`src/rtl/rename_s1.sv`:
```
// Rename stage 1: single-entry pipeline register holding the stage-0 rename bundle,
// intra-bundle dependency override mux, dispatch handshake, and renamed-bundle counter.
module rename_s1 #(
  parameter int PW    = 7,
  parameter int CNT_W = 32
) (
  input  logic              clk_i,
  input  logic              rst_i,
  input  logic              flush_i,
  input  logic              s0_vld_i,
  output logic              s0_rdy_o,
  input  logic [3:0]        s0_inst_vld_i,
  input  logic [3:0]        s0_ard_vld_i,
  input  logic [4*PW-1:0]   s0_prs1_i,
  input  logic [4*PW-1:0]   s0_prs2_i,
  input  logic [4*PW-1:0]   s0_prd_old_i,
  input  logic [4*PW-1:0]   s0_prd_new_i,
  input  logic [7:0]        s0_rs1_sel_i,
  input  logic [7:0]        s0_rs2_sel_i,
  input  logic [7:0]        s0_rd_sel_i,
  output logic              dis_vld_o,
  input  logic              dis_rdy_i,
  output logic [3:0]        dis_inst_vld_o,
  output logic [4*PW-1:0]   dis_prs1_o,
  output logic [4*PW-1:0]   dis_prs2_o,
  output logic [4*PW-1:0]   dis_prd_o,
  output logic [4*PW-1:0]   dis_prd_old_o,
  output logic [CNT_W-1:0]  ren_cnt_o
);

  logic              vld_q, vld_d;
  logic [3:0]        inst_vld_q, ard_vld_q;
  logic [4*PW-1:0]   prs1_q, prs2_q, prd_old_q, prd_new_q;
  logic [7:0]        rs1_sel_q, rs2_sel_q, rd_sel_q;
  logic [CNT_W-1:0]  cnt_q, cnt_d;
  logic              load, payload_en, hs;

  // A select pointing at a later slot is illegal; fall back to the slot's own lookup.
  function automatic logic [1:0] eff_sel(input logic [1:0] sel, input logic [1:0] slot);
    return (sel > slot) ? slot : sel;
  endfunction

  assign s0_rdy_o   = ~vld_q | dis_rdy_i;
  assign load       = s0_vld_i & s0_rdy_o;
  assign payload_en = load & ~flush_i;
  assign hs         = vld_q & dis_rdy_i;

  always_comb begin
    vld_d = vld_q;
    if (flush_i)        vld_d = 1'b0;
    else if (load)      vld_d = 1'b1;
    else if (dis_rdy_i) vld_d = 1'b0;
  end

  assign cnt_d = cnt_q + CNT_W'(hs);

  always_ff @(posedge clk_i) begin
    if (rst_i) begin
      vld_q      <= 1'b0;
      cnt_q      <= '0;
      inst_vld_q <= '0;
      ard_vld_q  <= '0;
      prs1_q     <= '0;
      prs2_q     <= '0;
      prd_old_q  <= '0;
      prd_new_q  <= '0;
      rs1_sel_q  <= '0;
      rs2_sel_q  <= '0;
      rd_sel_q   <= '0;
    end else begin
      vld_q <= vld_d;
      cnt_q <= cnt_d;
      if (payload_en) begin
        inst_vld_q <= s0_inst_vld_i;
        ard_vld_q  <= s0_ard_vld_i;
        prs1_q     <= s0_prs1_i;
        prs2_q     <= s0_prs2_i;
        prd_old_q  <= s0_prd_old_i;
        prd_new_q  <= s0_prd_new_i;
        rs1_sel_q  <= s0_rs1_sel_i;
        rs2_sel_q  <= s0_rs2_sel_i;
        rd_sel_q   <= s0_rd_sel_i;
      end
    end
  end

  logic [PW-1:0] new_a [4];

  for (genvar g = 0; g < 4; g++) begin : g_new
    assign new_a[g] = prd_new_q[g*PW +: PW];
  end

  for (genvar g = 0; g < 4; g++) begin : g_slot
    localparam logic [1:0] SLOT = 2'(g);
    logic [1:0]    s1, s2, sd;
    logic [PW-1:0] old_sel;

    assign s1 = eff_sel(rs1_sel_q[2*g +: 2], SLOT);
    assign s2 = eff_sel(rs2_sel_q[2*g +: 2], SLOT);
    assign sd = eff_sel(rd_sel_q[2*g +: 2], SLOT);

    assign dis_prs1_o[g*PW +: PW] = (s1 == SLOT) ? prs1_q[g*PW +: PW] : new_a[s1];
    assign dis_prs2_o[g*PW +: PW] = (s2 == SLOT) ? prs2_q[g*PW +: PW] : new_a[s2];
    // WAW: an earlier slot's new mapping is what this slot frees at commit.
    assign old_sel = (sd == SLOT) ? prd_old_q[g*PW +: PW] : new_a[sd];

    assign dis_prd_o[g*PW +: PW]     = ard_vld_q[g] ? new_a[g] : '0;
    assign dis_prd_old_o[g*PW +: PW] = ard_vld_q[g] ? old_sel  : '0;
  end

  for (genvar g = 0; g < 3; g++) begin : g_chk
    localparam logic [1:0] SLOT = 2'(g);
    a_sel_legal: assert property (@(posedge clk_i) disable iff (rst_i)
      vld_q |-> (rs1_sel_q[2*g +: 2] <= SLOT) && (rs2_sel_q[2*g +: 2] <= SLOT)
             && (rd_sel_q[2*g +: 2] <= SLOT));
  end

  assign dis_vld_o      = vld_q;
  assign dis_inst_vld_o = inst_vld_q & {4{vld_q}};
  assign ren_cnt_o      = cnt_q;

endmodule

```
`config.mk`:
```
export PLATFORM = asap7
export DESIGN_NAME = rename_s1
export DESIGN_NICKNAME = d
export VERILOG_FILES = /design/src/rtl/rename_s1.sv
export SDC_FILE = /design/constraint.sdc
export NUM_CORES = 1
export LEC_CHECK = 0
export ABC_CLOCK_PERIOD_IN_PS = 490
export BUFFER_PORTS_ARGS = -buffer_cell BUFx4_ASAP7_75t_R
export CAP_MARGIN = 30
export CORE_MARGIN = 2
export CORE_UTILIZATION = 40
export CORNER = BC
export CTS_CLUSTER_SIZE = 28
export DETAILED_ROUTE_END_ITERATION = 12
export PLACE_DENSITY = 0.75
export SLEW_MARGIN = 10
export SYNTH_ARGS = -nofsm -noshare
export SYNTH_HDL_FRONTEND = slang
export SYNTH_SLANG_ARGS = --single-unit
```
`constraint.sdc`:
```
# times in ps, capacitances in fF
create_clock -name clk_i -period 490 [get_ports clk_i]
set_input_delay 147 -clock clk_i [delete_from_list [all_inputs] [get_ports clk_i]]
set_output_delay 147 -clock clk_i [all_outputs]
set_load 1 [all_outputs]
```
`asap7_excerpts/config.mk`:
```
# From asap7/config.mk (excerpt)
# A value set with ?= is a default, which the design's own settings replace.
export DONT_USE_CELLS          = *x1p*_ASAP7* *xp*_ASAP7*
export DONT_USE_CELLS          += SDF* ICG*
export MIN_ROUTING_LAYER       ?= M2
export MIN_CLK_ROUTING_LAYER   ?= M4
export MAX_ROUTING_LAYER       ?= M7
```
`asap7_excerpts/tech.lef`:
```
# From asap7/lef/asap7_tech_1x_201209.lef (excerpt)
LAYER M2
  TYPE ROUTING ;
  DIRECTION HORIZONTAL ;
  WIDTH 0.018 ;
  PITCH 0.045 0.036 ;
END M2
LAYER M3
  TYPE ROUTING ;
  DIRECTION VERTICAL ;
  PITCH 0.036 ;
  WIDTH 0.018 ;
END M3
LAYER M4
  TYPE ROUTING ;
  DIRECTION HORIZONTAL ;
  PITCH 0.048 ;
  WIDTH 0.024 ;
END M4
LAYER M5
  TYPE ROUTING ;
  DIRECTION VERTICAL ;
  PITCH 0.048 ;
  WIDTH 0.024 ;
END M5
LAYER M6
  TYPE ROUTING ;
  DIRECTION HORIZONTAL ;
  PITCH 0.064 ;
  WIDTH 0.032 ;
END M6
LAYER M7
  TYPE ROUTING ;
  DIRECTION VERTICAL ;
  PITCH 0.064 ;
  WIDTH 0.032 ;
  TYPE ROUTING ;
  DIRECTION VERTICAL ;
END M7
# From asap7/lef/asap7sc7p5t_28_R_1x_220121a.lef (excerpt)
SITE asap7sc7p5t
  CLASS CORE ;
  SIZE 0.054 BY 0.270 ;
END asap7sc7p5t
```
`asap7_excerpts/setRC.tcl`:
```
# From asap7/setRC.tcl (excerpt)
# kohm/um and fF/um, for estimates until the routed wires are extracted.
set_layer_rc -layer M2 -resistance 4.62311E-02 -capacitance 1.84542E-01
set_layer_rc -layer M3 -resistance 3.63251E-02 -capacitance 1.53955E-01
set_layer_rc -layer M4 -resistance 2.03083E-02 -capacitance 1.89434E-01
set_layer_rc -layer M5 -resistance 1.93005E-02 -capacitance 1.71593E-01
set_layer_rc -layer M6 -resistance 1.18619E-02 -capacitance 1.76146E-01
set_layer_rc -layer M7 -resistance 1.25311E-02 -capacitance 1.47030E-01
set_wire_rc -signal -resistance 3.23151E-02 -capacitance 1.73323E-01
set_wire_rc -clock -resistance 5.13971E-02 -capacitance 1.44549E-01
```
`asap7_excerpts/cells.lib`:
```
/* An excerpt, not the whole library; the values are those that the flow read. It holds, for a
   selection of cell families, the type with the most instances after synthesis (run 1). Some cells
   of the worst setup path after layout (run 1) are included. Some of that path's arcs have their
   delay table, in full. Units and nominal conditions, the same in each file, are given once. Other
   cells, attributes and tables are omitted. */
/* asap7/lib/NLDM/asap7sc7p5t_INVBUF_RVT_FF_nldm_220122.lib.gz */
library (asap7sc7p5t_INVBUF_RVT_FF_nldm_211120) {
  delay_model : table_lookup;
  capacitive_load_unit (1,ff);
  leakage_power_unit : "1pW";
  time_unit : "1ps";
  voltage_unit : "1V";
  nom_temperature : 0;
  nom_voltage : 0.77;
  operating_conditions (PVT_0P77V_0C) {
    process : 1;
    temperature : 0;
    voltage : 0.77;
  }
  lu_table_template (delay_template_7x7_x1) {
    variable_1 : input_net_transition;
    variable_2 : total_output_net_capacitance;
  }
  cell (BUFx2_ASAP7_75t_R) {
    area : 0.0729;
    leakage_power () {
      value : 86.9786;
    }
    pin (Y) {
      direction : output;
      function : "A";
    }
    pin (A) {
      direction : input;
      capacitance : 0.577042;
    }
  }
  cell (BUFx4_ASAP7_75t_R) {
    area : 0.10206;
    pin (Y) {
      direction : output;
      function : "A";
      timing () {
        related_pin : "A";
        timing_sense : positive_unate;
        timing_type : combinational;
        cell_rise (delay_template_7x7_x1) {
          index_1 ("5, 10, 20, 40, 80, 160, 320");
          index_2 ("2.88, 5.76, 11.52, 23.04, 46.08, 92.16, 184.32");
          values ( \
            "17.9418, 20.6091, 25.1072, 33.219, 48.7811, 79.6383, 141.174", \
            "19.4929, 22.2241, 26.7628, 34.855, 50.4022, 81.2992, 142.764", \
            "22.6094, 25.2545, 29.7397, 37.8495, 53.421, 84.278, 145.832", \
            "27.7883, 30.476, 35.002, 43.107, 58.6292, 89.4103, 150.934", \
            "34.7753, 37.6131, 42.2646, 50.5174, 65.9695, 96.7845, 158.318", \
            "43.6238, 46.7362, 51.6279, 59.911, 75.4447, 106.239, 167.872", \
            "54.4614, 57.9455, 63.2893, 71.9323, 87.4687, 118.128, 179.494" \
          );
        }
      }
    }
    pin (A) {
      direction : input;
      capacitance : 0.581966;
    }
  }
}
/* asap7/lib/NLDM/asap7sc7p5t_OA_RVT_FF_nldm_211120.lib.gz */
library (asap7sc7p5t_OA_RVT_FF_nldm_211120) {
  cell (OA211x2_ASAP7_75t_R) {
    area : 0.11664;
    leakage_power () {
      value : 109.87;
    }
    pin (Y) {
      direction : output;
      function : "(A1 * B * C) + (A2 * B * C)";
    }
    pin (A1) {
      direction : input;
      capacitance : 0.541166;
    }
    pin (A2) {
      direction : input;
      capacitance : 0.570419;
    }
    pin (B) {
      direction : input;
      capacitance : 0.437017;
    }
    pin (C) {
      direction : input;
      capacitance : 0.447261;
    }
  }
}
/* asap7/lib/NLDM/asap7sc7p5t_SIMPLE_RVT_FF_nldm_211120.lib.gz */
library (asap7sc7p5t_SIMPLE_RVT_FF_nldm_250407) {
  cell (NAND2x1_ASAP7_75t_R) {
    area : 0.08748;
    cell_leakage_power : 73.0228;
    leakage_power () {
      value : 73.0228;
    }
    pin (Y) {
      direction : output;
      function : "(!A) + (!B)";
    }
    pin (A) {
      direction : input;
      capacitance : 1.07898;
    }
    pin (B) {
      direction : input;
      capacitance : 1.08055;
    }
  }
}
/* asap7/lib/NLDM/asap7sc7p5t_SEQ_RVT_FF_nldm_220123.lib */
library (asap7sc7p5t_SEQ_RVT_FF_nldm_220123) {
  lu_table_template (delay_template_7x7) {
    variable_1 : input_net_transition;
    variable_2 : total_output_net_capacitance;
  }
  cell (DFFHQNx1_ASAP7_75t_R) {
    area : 0.2916;
    leakage_power () {
      value : 150.698;
    }
    pin (QN) {
      direction : output;
      function : "IQN";
      timing () {
        related_pin : "CLK";
        timing_sense : non_unate;
        timing_type : rising_edge;
        cell_rise (delay_template_7x7) {
          index_1 ("5, 10, 20, 40, 80, 160, 320");
          index_2 ("0.72, 1.44, 2.88, 5.76, 11.52, 23.04, 46.08");
          values ( \
            "33.7549, 37.0862, 42.5329, 51.6495, 67.6078, 98.0141, 158.312", \
            "35.3278, 38.6193, 44.0722, 53.2093, 69.1807, 99.5755, 159.863", \
            "37.8917, 41.225, 46.6707, 55.7888, 71.7458, 102.15, 162.447", \
            "41.5975, 44.9369, 50.3807, 59.4977, 75.4545, 105.863, 166.15", \
            "46.4214, 49.7606, 55.2055, 64.3239, 80.2705, 110.691, 170.977", \
            "52.6827, 56.0193, 61.4665, 70.5944, 86.5556, 116.977, 177.287", \
            "60.1412, 63.481, 68.9239, 78.0464, 94.0076, 124.42, 184.711" \
          );
        }
      }
    }
    pin (CLK) {
      direction : input;
      capacitance : 0.52201;
    }
    pin (D) {
      direction : input;
      capacitance : 0.62135;
    }
    ff (IQN,IQNN) {
      clocked_on : "CLK";
      next_state : "!D";
    }
  }
}
```
# Word level (Yosys, flattened, before mapping)
# Cells that the tools add are included.
[word_totals]
reg_bits = 177
inputBits = 149
output_inout_bits = 150
word_cells = 133
[op_classes]
n_addsub = 1
magnitude_cmp = 21
n_eq_ne = 9
muxes = 67
bitwise_logic = 19
n_reduce_logical = 5
[op_table]
columns = ["cell", "n"]
rows = [
  ["7-bit two-way mux", 44],
  ["7-bit binary-select mux with 2-bit select", 12],
  ["3-bit greater-or-equal comparator (second input constant)", 12],
  ["2-bit NOT with 3-bit output", 12],
  ["32-bit by 1-bit adder with 32-bit output", 1],
  ["2-bit two-way mux", 9],
  ["2-bit == test (second input constant)", 6],
  ["2-bit by 1-bit greater-than comparator with 1-bit output (second input constant)", 6],
  ["2-bit by 1-bit == test with 1-bit output (second input constant)", 3],
  ["2-bit greater-than comparator (second input constant)", 3],
  ["2-bit zero test", 3],
  ["4-bit AND", 1],
  ["1-bit AND", 3],
  ["1-bit two-way mux", 2],
  ["1-bit NOT", 2],
  ["2-bit nonzero test", 1],
  ["2-bit OR reduction", 1],
  ["1-bit OR", 1],
]

# Longest topological paths before layout
# Gate-level depths: netlist (run 1).
[logic_depth]
ltp_word = 8
ltp_mapped = 8
mapped_depth_nobuf = 5

# Worst setup path before layout (run 1)
# No wires, ideal clock.
[synth_path]
path_kind = "input to output"
from = "input port dis_rdy_i"
to = "output port s0_rdy_o"
t_arrival_ps = 163.1
required_ps = 343.0
slack_ps = 179.9
path_stages = 2
path_buffers = 0
path_cell_list = "NOR2x1 INVx1"
[synth_between]
elab_chain_len = 1
[synth_lines]
columns = ["element", "line_no", "source"]
rows = [
  ["start: declaration", "22", "input logic dis_rdy_i,"],
  ["1-bit OR", "43", "assign s0_rdy_o = ~vld_q | dis_rdy_i;"],
  ["end: declaration", "11", "output logic s0_rdy_o,"],
]
# Every way passes these cells.

# Worst setup path after layout (run 1)
[layout_path]
from = "register rd_sel_q[6]"
to = "output port dis_prd_old_o[22]"
[layout_between]
elab_chain_len = 6
word_cells_on_any_way = 7
cone_classes = "1 x eq/ne; 5 x mux; 1 x bitwise"
[layout_lines]
columns = ["element", "line_no", "source"]
rows = [
  ["start: declaration", "34", "logic [7:0] rs1_sel_q, rs2_sel_q, rd_sel_q;"],
  ["start signal: assignment", "82", "rd_sel_q <= s0_rd_sel_i;"],
  ["2-bit NOT with 3-bit output (not written as such)", "105", "assign old_sel = (sd == SLOT) ? prd_old_q[g*PW +: PW] : new_a[sd];"],
  ["7-bit binary-select mux with 2-bit select", "105", ""],
  ["7-bit two-way mux (not written as such) (2 in a row)", "105", ""],
  ["7-bit two-way mux *", "105", ""],
  ["7-bit two-way mux *", "108", "assign dis_prd_old_o[g*PW +: PW] = ard_vld_q[g] ? old_sel : '0;"],
  ["end: declaration", "27", "output logic [4*PW-1:0] dis_prd_old_o,"],
]
# Mark *: on every way between the ends. The rest lies on a longest branch, timed or not. The select of a mux whose other input is x is not followed.

# Cells and area after synthesis (run 1), for the excerpt's cell types
[synth_cells_by_type]
columns = ["cell_type", "n", "total_area_um2"]
rows = [
  ["NAND2x1", 193, 16.884],
  ["OA211x2", 174, 20.295],
  ["DFFHQNx1", 171, 49.864],
  ["BUFx2", 96, 6.998],
  ["types not in the excerpt (23)", 414, 37.062],
  ["all cells", 1048, 131.103],
]

# Worst setup path after layout (run 1), arc by arc
# Loads are pin plus wire capacitance. Wire resistance can move a delay away from a plain table lookup.
[layout_path_start]
path_kind = "register to output"
launch_clk_at_ps = 64.1
[layout_arcs]
columns = ["cell_type", "pins", "edge_in_out", "wire_delay_in_ps", "in_slew_ps", "fanout", "output_load_fF", "arc_delay_ps", "out_arrival_ps"]
rows = [
  ["DFFHQNx1", "CLK to QN", "rise to rise", 0.0, 13.7, 16, 12.39, 71.1, 135.3],
  ["INVx1", "A to Y", "rise to fall", 3.4, 84.0, 14, 10.11, 48.7, 187.4],
  ["OA211x2", "A1 to Y", "fall to fall", 1.8, 71.3, 1, 1.06, 33.8, 223.0],
  ["AOI211x1", "B to Y", "fall to rise", 0.1, 10.3, 1, 1.36, 13.0, 236.1],
  ["BUFx4", "A to Y", "rise to rise", 0.2, 37.4, 1, 1.32, 25.6, 261.9],
]
[layout_path_end]
t_arrival_ps = 262.1
required_ps = 343.0
slack_ps = 80.9

==> results of run 1 <==
==> per-stage QoR <==
step | instance area, sq um | total power [mW]
2_1_floorplan | 131.1 | 0.7936
3_3_place_gp | 156.9 | 0.8882
3_5_place_dp | 156.9 | 0.8902
4_1_cts | 163.5 | 1.447
5_1_grt | 163.5 | 1.476
6_report | 163.5 | 1.439
==> area by class of cell <==
type | instances | area, sq um | share of cell area [%]
clock inverters | 7 | 0.8748 | 0.5350
inverters | 87 | 3.820 | 2.336
clock buffers | 25 | 5.730 | 3.504
repair buffers | 301 | 30.71 | 18.78
multi-input cells | 674 | 68.67 | 42.00
well taps | 132 | 3.849 | 2.354
flip-flops and latches | 171 | 49.86 | 30.49
==> power breakdown <==
part | switching [mW] | internal (mW) | leakage, nW
clock | 0.221 | 0.344 | 6.10
combinational | 0.0957 | 0.164 | 73.1
sequential | 0.0500 | 0.564 | 27.8
==> registers in the layout, indices dropped and copies added, names as in the netlist <==
name,count
ren_cnt_o,32
prd_new_q,28
prd_old_q,28
prs1_q,28
prs2_q,28
rd_sel_q,6
rs1_sel_q,6
rs2_sel_q,6
ard_vld_q,4
inst_vld_q,4
dis_vld_o,1
==> metal layers <==
metal	GRT usage [%]	up-vias	routed length (microns)
M7	0	-	0
M2	17.84	5315	1283
M6	0	0	0
M4	6.320	194	552
M1	-	3926	-
M5	4.783	0	317
M3	15.98	685	1586
==> worst max-delay path, stage by stage (launching register included) <==
cell and delay, ps:
DFFHQNx1 71, INVx1 49, OA211x2 34, AOI211x1 13, BUFx4 26
==> cell usage in the layout, fill, tap and decap left out, types with 13 or more instances in the layout <==
master and count:
OA21x2 28, DFFHQNx1 171, OR4x1 15, AND2x2 20
NOR2x1 72, AOI211x1 14, INVx1 86, AO21x1 49
OR5x1 13, OR3x1 22, OA211x2 174, BUFx10 16
BUFx4 293, NAND2x1 193, OR2x2 20
==> cells by family (layout without fill, tap and decap cells) <==
| group | count (synthesis) | after routing | share of synthesized area [%] |
|---|---|---|---|
| and+or+nand+nor | 378 | 378 | 26.03 |
| buffers and inverters | 203 | 420 | 9.620 |
| xor gates and xnor gates | 19 | 19 | 2.447 |
| DFF | 171 | 171 | 38.03 |
| AOI/OAI and AO/OA | 277 | 277 | 23.87 |
==> final timing paths <==
check | start | end | cells past startpoint
worst max-delay path | rd_sel_q[6] | dis_prd_old_o[22] | 4
worst min-delay path | ren_cnt_o[31] | ren_cnt_o[31] | 2
worst min register to register | ren_cnt_o[31] | ren_cnt_o[31] | 2
worst max register to register | dis_vld_o | prd_old_q[20] | 5
==> results.txt, run 1 <==
Status: completed
CTS root buf: BUFx4
Die area: 488.6 sq um
Final setup skew: 4.446 ps
Drt first pass iters: 6
Share of the synthesized area in the top cell type: 38.03%
RSZ-0062 raised after global routing: false
Hold buffers post-CTS: 0
PD cells: 8801 nW/um^2
Synthesis Warnings: 1
Fraction of the yosys area taken by sequential cells: 38.03%
Core Footprint: 321.4 sq um
Die height: 22.10 microns
Final core occ: 50.88%
Synth cell types: 27
Largest cells by area after synthesis: DFFHQNx1, OA211x2, NAND2x1
Ys flop type: DFFHQNx1
WP data required: 343 ps
Worst setup margin: 80.92 ps
F_max: 2.444 GHz
Starting Density: 40.79%
Setup bufs post-CTS: 0
Fin Hold WS: 50.22 ps
Tightest Pin Transition: 174.2 ps
Total Routing Usage GR: 9.046%
CTS tree: built
Fin. Hold Viols: 0
# nets final: 1,401
Final setup viols: 0
Finished Layout Cells: 1,397
Place WS: 139.9 ps
Top cells by count, synth: NAND2x1, OA211x2, DFFHQNx1
Clock sink count: 171
Cells after Synth: 1,048
Vias per cell: 7.244
GP Congestion: 0.5794
Drt initial violations: 279
ANT cells: 0
H-tree Lvls: 4
CP endpoint kind: primary output
Fillers: 1,649
Register-to-Register Setup Slack: 206 ps
Inserted Clock Buffers: 17
Arrival time worst endpoint: 262 ps
Vias in the first global route: 9,335
Post-Route WL: 3739 microns
Crit path kind: reg -> out
Site Rows: 66
Leakage: 107.0 nW
Routed WL per cell: 2.676 microns
Post-cts resize count: 0
Total gr overflow: 0
Max clock buf depth: 2
Worst VDD drop: 0.003147 V
Largest net degree at the start of global routing: 86
Port Buf Inserts: 292
Min cycle time layout: 409.1 ps
Routed via count: 10,120
Crit Path Max Fanout: 16
Syn nets: 1,197
Max-cap viol count: 0
First-pass GRT wire length: 5400 microns
Synthesized area: 131.1 sq um
CTS clk-pin slew, worst paths: 15 ps
Total negative setup slack: 0 ps
Share of layout cells above drive strength 1: 47.43%
Seq cells post-synth: 171
DRC Markers: 0
Slew headroom: 45.56%
Crit path launch type: flop
I/O pins: 299
Post-route clock period utilization: 83.49%
Placed wire-length estimate: 2868 microns
Area grow syn2layout: 24.72%
Worst min-delay path class: reg -> reg
Largest area contributor in the netlist: DFFHQNx1
Slew Limit Fails: 0
Antenna viol nets, final: 0
Syn Area/Cell: 0.1251 sq um
Ys async rst share: 0%
Clock Latency Late Sink: 65 ps
Most frequent cell after synthesis: NAND2x1
Chip width: 22.10 microns
Dpl cells: 1,365
Power figures use the tool's default switching activity.
==> run 2: changes to the inputs <==
Settings changed: ABC_CLOCK_PERIOD_IN_PS 490 to 370, PLACE_DENSITY 0.75 to 0.77.
Clock period 490 ps to 370 ps, I/O delays scaled along.
==> run 2 against run 1 <==
- combinational power is 35% higher
- count of clock-buffer cells in the layout is 4 lower
- die area stayed put
- total power is 32% higher
- non-clock buffer count is 6 higher
- sequential power is 31% higher
- critical path type unchanged
- critical endpoint is now dis_prd_old_o[26]
==> results.txt, run 2 (synthesis results as in run 1) <==
Crit Path Max Fanout: 16
Slew Limit Fails: 0
Largest net degree at the start of global routing: 71
Port Buf Inserts: 292
H-tree Lvls: 4
Tightest Pin Transition: 142.0 ps
Fin. Hold Viols: 0
Worst min-delay path class: reg -> reg
Slew headroom: 55.63%
Inserted Clock Buffers: 17
Dpl cells: 1,371
Drt first pass iters: 4
PD cells: 11,490 nW/um^2
Crit path kind: reg -> out
Min cycle time layout: 349.4 ps
WHS Path Cells: 2
I/O pins: 299
Clock Latency Late Sink: 68 ps
Crit path launch type: flop
M2 Track Usage GR: 18.30%
CP endpoint kind: primary output
First-pass GRT wire length: 5489 microns
F_max: 2.862 GHz
Die area: 488.6 sq um
Worst Reg-to-Reg Cells: 5
Share of layout cells above drive strength 1: 47.76%
CTS root buf: BUFx4
Vias in the first global route: 9,421
Die height: 22.10 microns
Max-cap viol count: 0
Final setup skew: 7.765 ps
Final setup viols: 0
Area grow syn2layout: 25.79%
ANT cells: 0
# nets final: 1,407
Commonest non-fill, non-tap cell in the layout: BUFx4
Total gr overflow: 0
Site Rows: 66
Place WS: 65.65 ps
Setup bufs post-CTS: 0
Max reg flops: 32
Post-Route WL: 3755 microns
Antenna viol nets, final: 0
Busiest grt layer: M2
Arrival time worst endpoint: 238 ps
Finished Layout Cells: 1,403
Total Routing Usage GR: 9.115%
Worst setup margin: 20.64 ps
Hold buffers post-CTS: 0
Post-route clock period utilization: 94.42%
WP data required: 259 ps
Max clock buf depth: 2
Leakage: 108.1 nW
M3 Use GR: 16.19%
Routed via count: 10,090
Chip width: 22.10 microns
Worst VDD drop: 0.003255 V
Starting Density: 40.79%
Core Footprint: 321.4 sq um
Placed wire-length estimate: 2896 microns
Vias per cell: 7.189
RSZ-0062 raised after global routing: false
Post-cts resize count: 0
Total negative setup slack: 0 ps
M4 usage: 6.033%
Routed WL per cell: 2.676 microns
Status: completed
GP Congestion: 0.5780
Drt initial violations: 233
CTS tree: built
Commonest cells after routing, fill and taps aside: BUFx4, NAND2x1, OA211x2
Clock sink count: 171
DRC Markers: 0
CTS clk-pin slew, worst paths: 16 ps
[run 2: path summary, 6_finish.rpt]
kind | start | endpoint | slack (ps)
worst max-delay path | rd_sel_q[6] | dis_prd_old_o[26] | 21
worst min-delay path | ren_cnt_o[31] | ren_cnt_o[31] | 49
worst max register to register | dis_vld_o | prd_new_q[23] | 94
worst min register to register | ren_cnt_o[31] | ren_cnt_o[31] | 49
[run 2: layout make-up]
class                           count  area [sq um]
Clock inverter                     11         2.143
Multi-Input combinational cell    674         68.67
Fill cell                        1594         156.5
Timing Repair Buffer              307         31.64
Inverter                           87         3.835
Tap cell                          132         3.849
Sequential cell                   171         49.86
Clock buffer                       21         4.913
[run 2: report_power, final]
group | switching, mW | total, mW | internal (mW)
Clock | 0.326 | 0.736 | 0.410
Combinational | 0.133 | 0.352 | 0.219
Sequential | 0.0615 | 0.807 | 0.746
Total | 0.520 | 1.90 | 1.37
[run 2: per-layer routing]
layer  wire length, microns  part of all wire, %
M5                      307                  8.2
M2                     1309                   35
M7                        0                    0
M6                        0                    0
M3                     1589                   42
M4                      548                   15
[run 2: metrics by stage]
| stage | hold slack, ps | total power [mW] | cell area (sq um) | util (%) |
|---|---|---|---|---|
| detailed placement | 49.41 | 1.181 | 157.8 | 49.11 |
| global placement | 48.09 | 1.178 | 157.8 | 49.11 |
| floorplan | 46.96 | 1.051 | 131.1 | - |
| global route | 51.09 | 1.942 | 164.9 | 51.31 |
| CTS | 49.49 | 1.904 | 164.9 | 51.31 |
| finish | 49.22 | 1.895 | 164.9 | 51.31 |
[run 2: critical path, stage by stage (launching register included)]
cell and delay (ps):
DFFHQNx1 72, INVx2 32, OA211x2 30, AOI211x1 11
BUFx4 25
==> run 3: changes to the inputs <==
Settings changed: CORE_UTILIZATION 40 to 41, PLACE_DENSITY 0.77 to 0.79.
==> run 3 against run 2 <==
- largest power group unchanged
- count of clock-buffer cells in the layout increased by 3
- critical path depth unchanged
- sequential power about the same
- clock power decreased by 4.6%
- via count grew 0.77%
- sequential share of layout area increased by 0.080 points
- final cell count is 0.14% lower
- global-route usage down 0.092 points
- register-to-register slack worse by 14 ps
==> results.txt, run 3 (synthesis results as in run 1) <==
PD cells: 11,350 nW/um^2
Clock sink count: 171
Die height: 21.88 microns
Placed wire-length estimate: 2862 microns
Min cycle time layout: 348.4 ps
End of the worst register-to-register path: prd_old_q[9]
Total gr overflow: 0
Arrival time worst endpoint: 237 ps
Port Buf Inserts: 292
Max-cap viol count: 0
WHS Path Cells: 3
Chip width: 21.88 microns
First-pass GRT wire length: 5382 microns
Inserted Clock Buffers: 17
CP endpoint kind: primary output
Die area: 478.8 sq um
I/O pins: 299
Final setup skew: 4.243 ps
WP data required: 259 ps
Hold Path Sink: ren_cnt_o[29]
Area post-placement: 158.3 sq um
Crit-path cells: INVx2 -> OA211x2 -> AOI211x1 -> BUFx4
Final non-filler cell area: 164.5 sq um
Setup bufs post-CTS: 0
Post-Route WL: 3703 microns
Register-to-Register Setup Slack: 80 ps
Post-route clock period utilization: 94.16%
Drt initial violations: 205
Worst hold start: ren_cnt_o[29]
Starting Density: 41.92%
Total Routing Usage GR: 9.023%
Vias per cell: 7.255
Total negative setup slack: 0 ps
Largest net degree at the start of global routing: 127
Vias in the first global route: 9,146
Fin. Hold Viols: 0
Final setup viols: 0
Crit path kind: reg -> out
DRC Markers: 0
Core Footprint: 312.7 sq um
ANT cells: 0
CTS root buf: BUFx4
Antenna viol nets, final: 0
Area grow syn2layout: 25.46%
Crit-path slowest cell: DFFHQNx1
CTS tree: built
# nets final: 1,407
Max reg flops: 32
Max clock buf depth: 2
Worst Reg-to-Reg Cells: 5
CTS clk-pin slew, worst paths: 15 ps
Slew Limit Fails: 0
H-tree Lvls: 4
Leakage: 108.8 nW
F_max: 2.870 GHz
Drt first pass iters: 4
Status: completed
Slew headroom: 54.32%
Commonest non-fill, non-tap cell in the layout: BUFx4
Routed via count: 10,160
Crit Path Max Fanout: 16
RSZ-0062 raised after global routing: false
Tightest Pin Transition: 146.2 ps
Worst VDD drop: 0.004453 V
Worst min-delay path class: reg -> reg
Crit path launch type: flop
Commonest cells after routing, fill and taps aside: BUFx4, NAND2x1, OA211x2
Routed WL per cell: 2.643 microns
Clock Latency Late Sink: 65 ps
GP Congestion: 0.5729
Share of layout cells above drive strength 1: 47.76%
CP max stage delay: 71 ps
Site Rows: 65
RR Startpoint: dis_vld_o
[run 3: cell type report]
| class | instances | area [sq um] |
|---|---|---|
| fillers | 1527 | 148.3 |
| multi-input cells | 674 | 68.67 |
| flip-flops and latches | 171 | 49.86 |
| repair buffers | 307 | 32.16 |
| clock buffers | 24 | 5.176 |
| inverters | 87 | 3.835 |
| well taps | 130 | 3.791 |
| clock inverters | 8 | 0.9769 |
[run 3: timing repair]
item,CTS,global route
hold buffers,0,0
endpoints found under the setup margin,0,7
hold endpoints to repair,0,0
gates resized for setup,0,1
[run 3: report_power, final]
| part | leakage, nW | switching [mW] | internal, mW |
|---|---|---|---|
| Combinational | 75.4 | 0.135 | 0.223 |
| Clock | 5.58 | 0.293 | 0.409 |
| Sequential | 27.8 | 0.0607 | 0.747 |
| Total | 109 | 0.488 | 1.38 |
[run 3: stage by stage]
stage,hold WS (ps),utilization [%],power [mW],std cells,setup WS (ps)
3_5_place_dp,48.64,50.62,1.185,1369,63.43
3_3_place_gp,48.05,50.62,1.182,1369,64.89
4_1_cts,49.11,52.59,1.874,1401,4.724
5_1_grt,50.93,52.59,1.911,1401,11.85
2_1_floorplan,46.96,-,1.051,1048,116.0
6_report,49.46,52.59,1.867,1401,21.61
[run 3: layer usage]
layer / share of wire [%] / global-route usage, % / up-vias / wire (microns)
M7: 0 / 0 / - / 0
M6: 0 / 0 / 0 / 0
M5: 7.3 / 4.175 / 4 / 271
M4: 16 / 6.359 / 185 / 576
M3: 42 / 15.75 / 670 / 1563
M2: 35 / 18.51 / 5370 / 1291
M1: - / - / 3935 / -
[run 3: how the worst max path moves through the flow]
| stage | slack (ps) | end | startpoint |
|---|---|---|---|
| 2_1_floorplan | 116 | ren_cnt_o[21] | dis_rdy_i |
| 3_3_place_gp | 65 | prd_old_q[7] | dis_rdy_i |
| 3_5_place_dp | 63 | prs2_q[1] | dis_rdy_i |
| 4_1_cts | 5 | dis_prd_old_o[27] | rd_sel_q[6] |
| 5_1_grt | 12 | dis_prd_old_o[27] | rd_sel_q[6] |
| 6_report | 22 | dis_prd_old_o[27] | rd_sel_q[6] |
[run 3: critical path, delay by kind of cell (launching register included)]
| kind | cells | cell delay, ps |
|---|---|---|
| buffers and inverters | 2 | 57 |
| AOI/OAI and AO/OA | 2 | 44 |
| DFF | 1 | 71 |
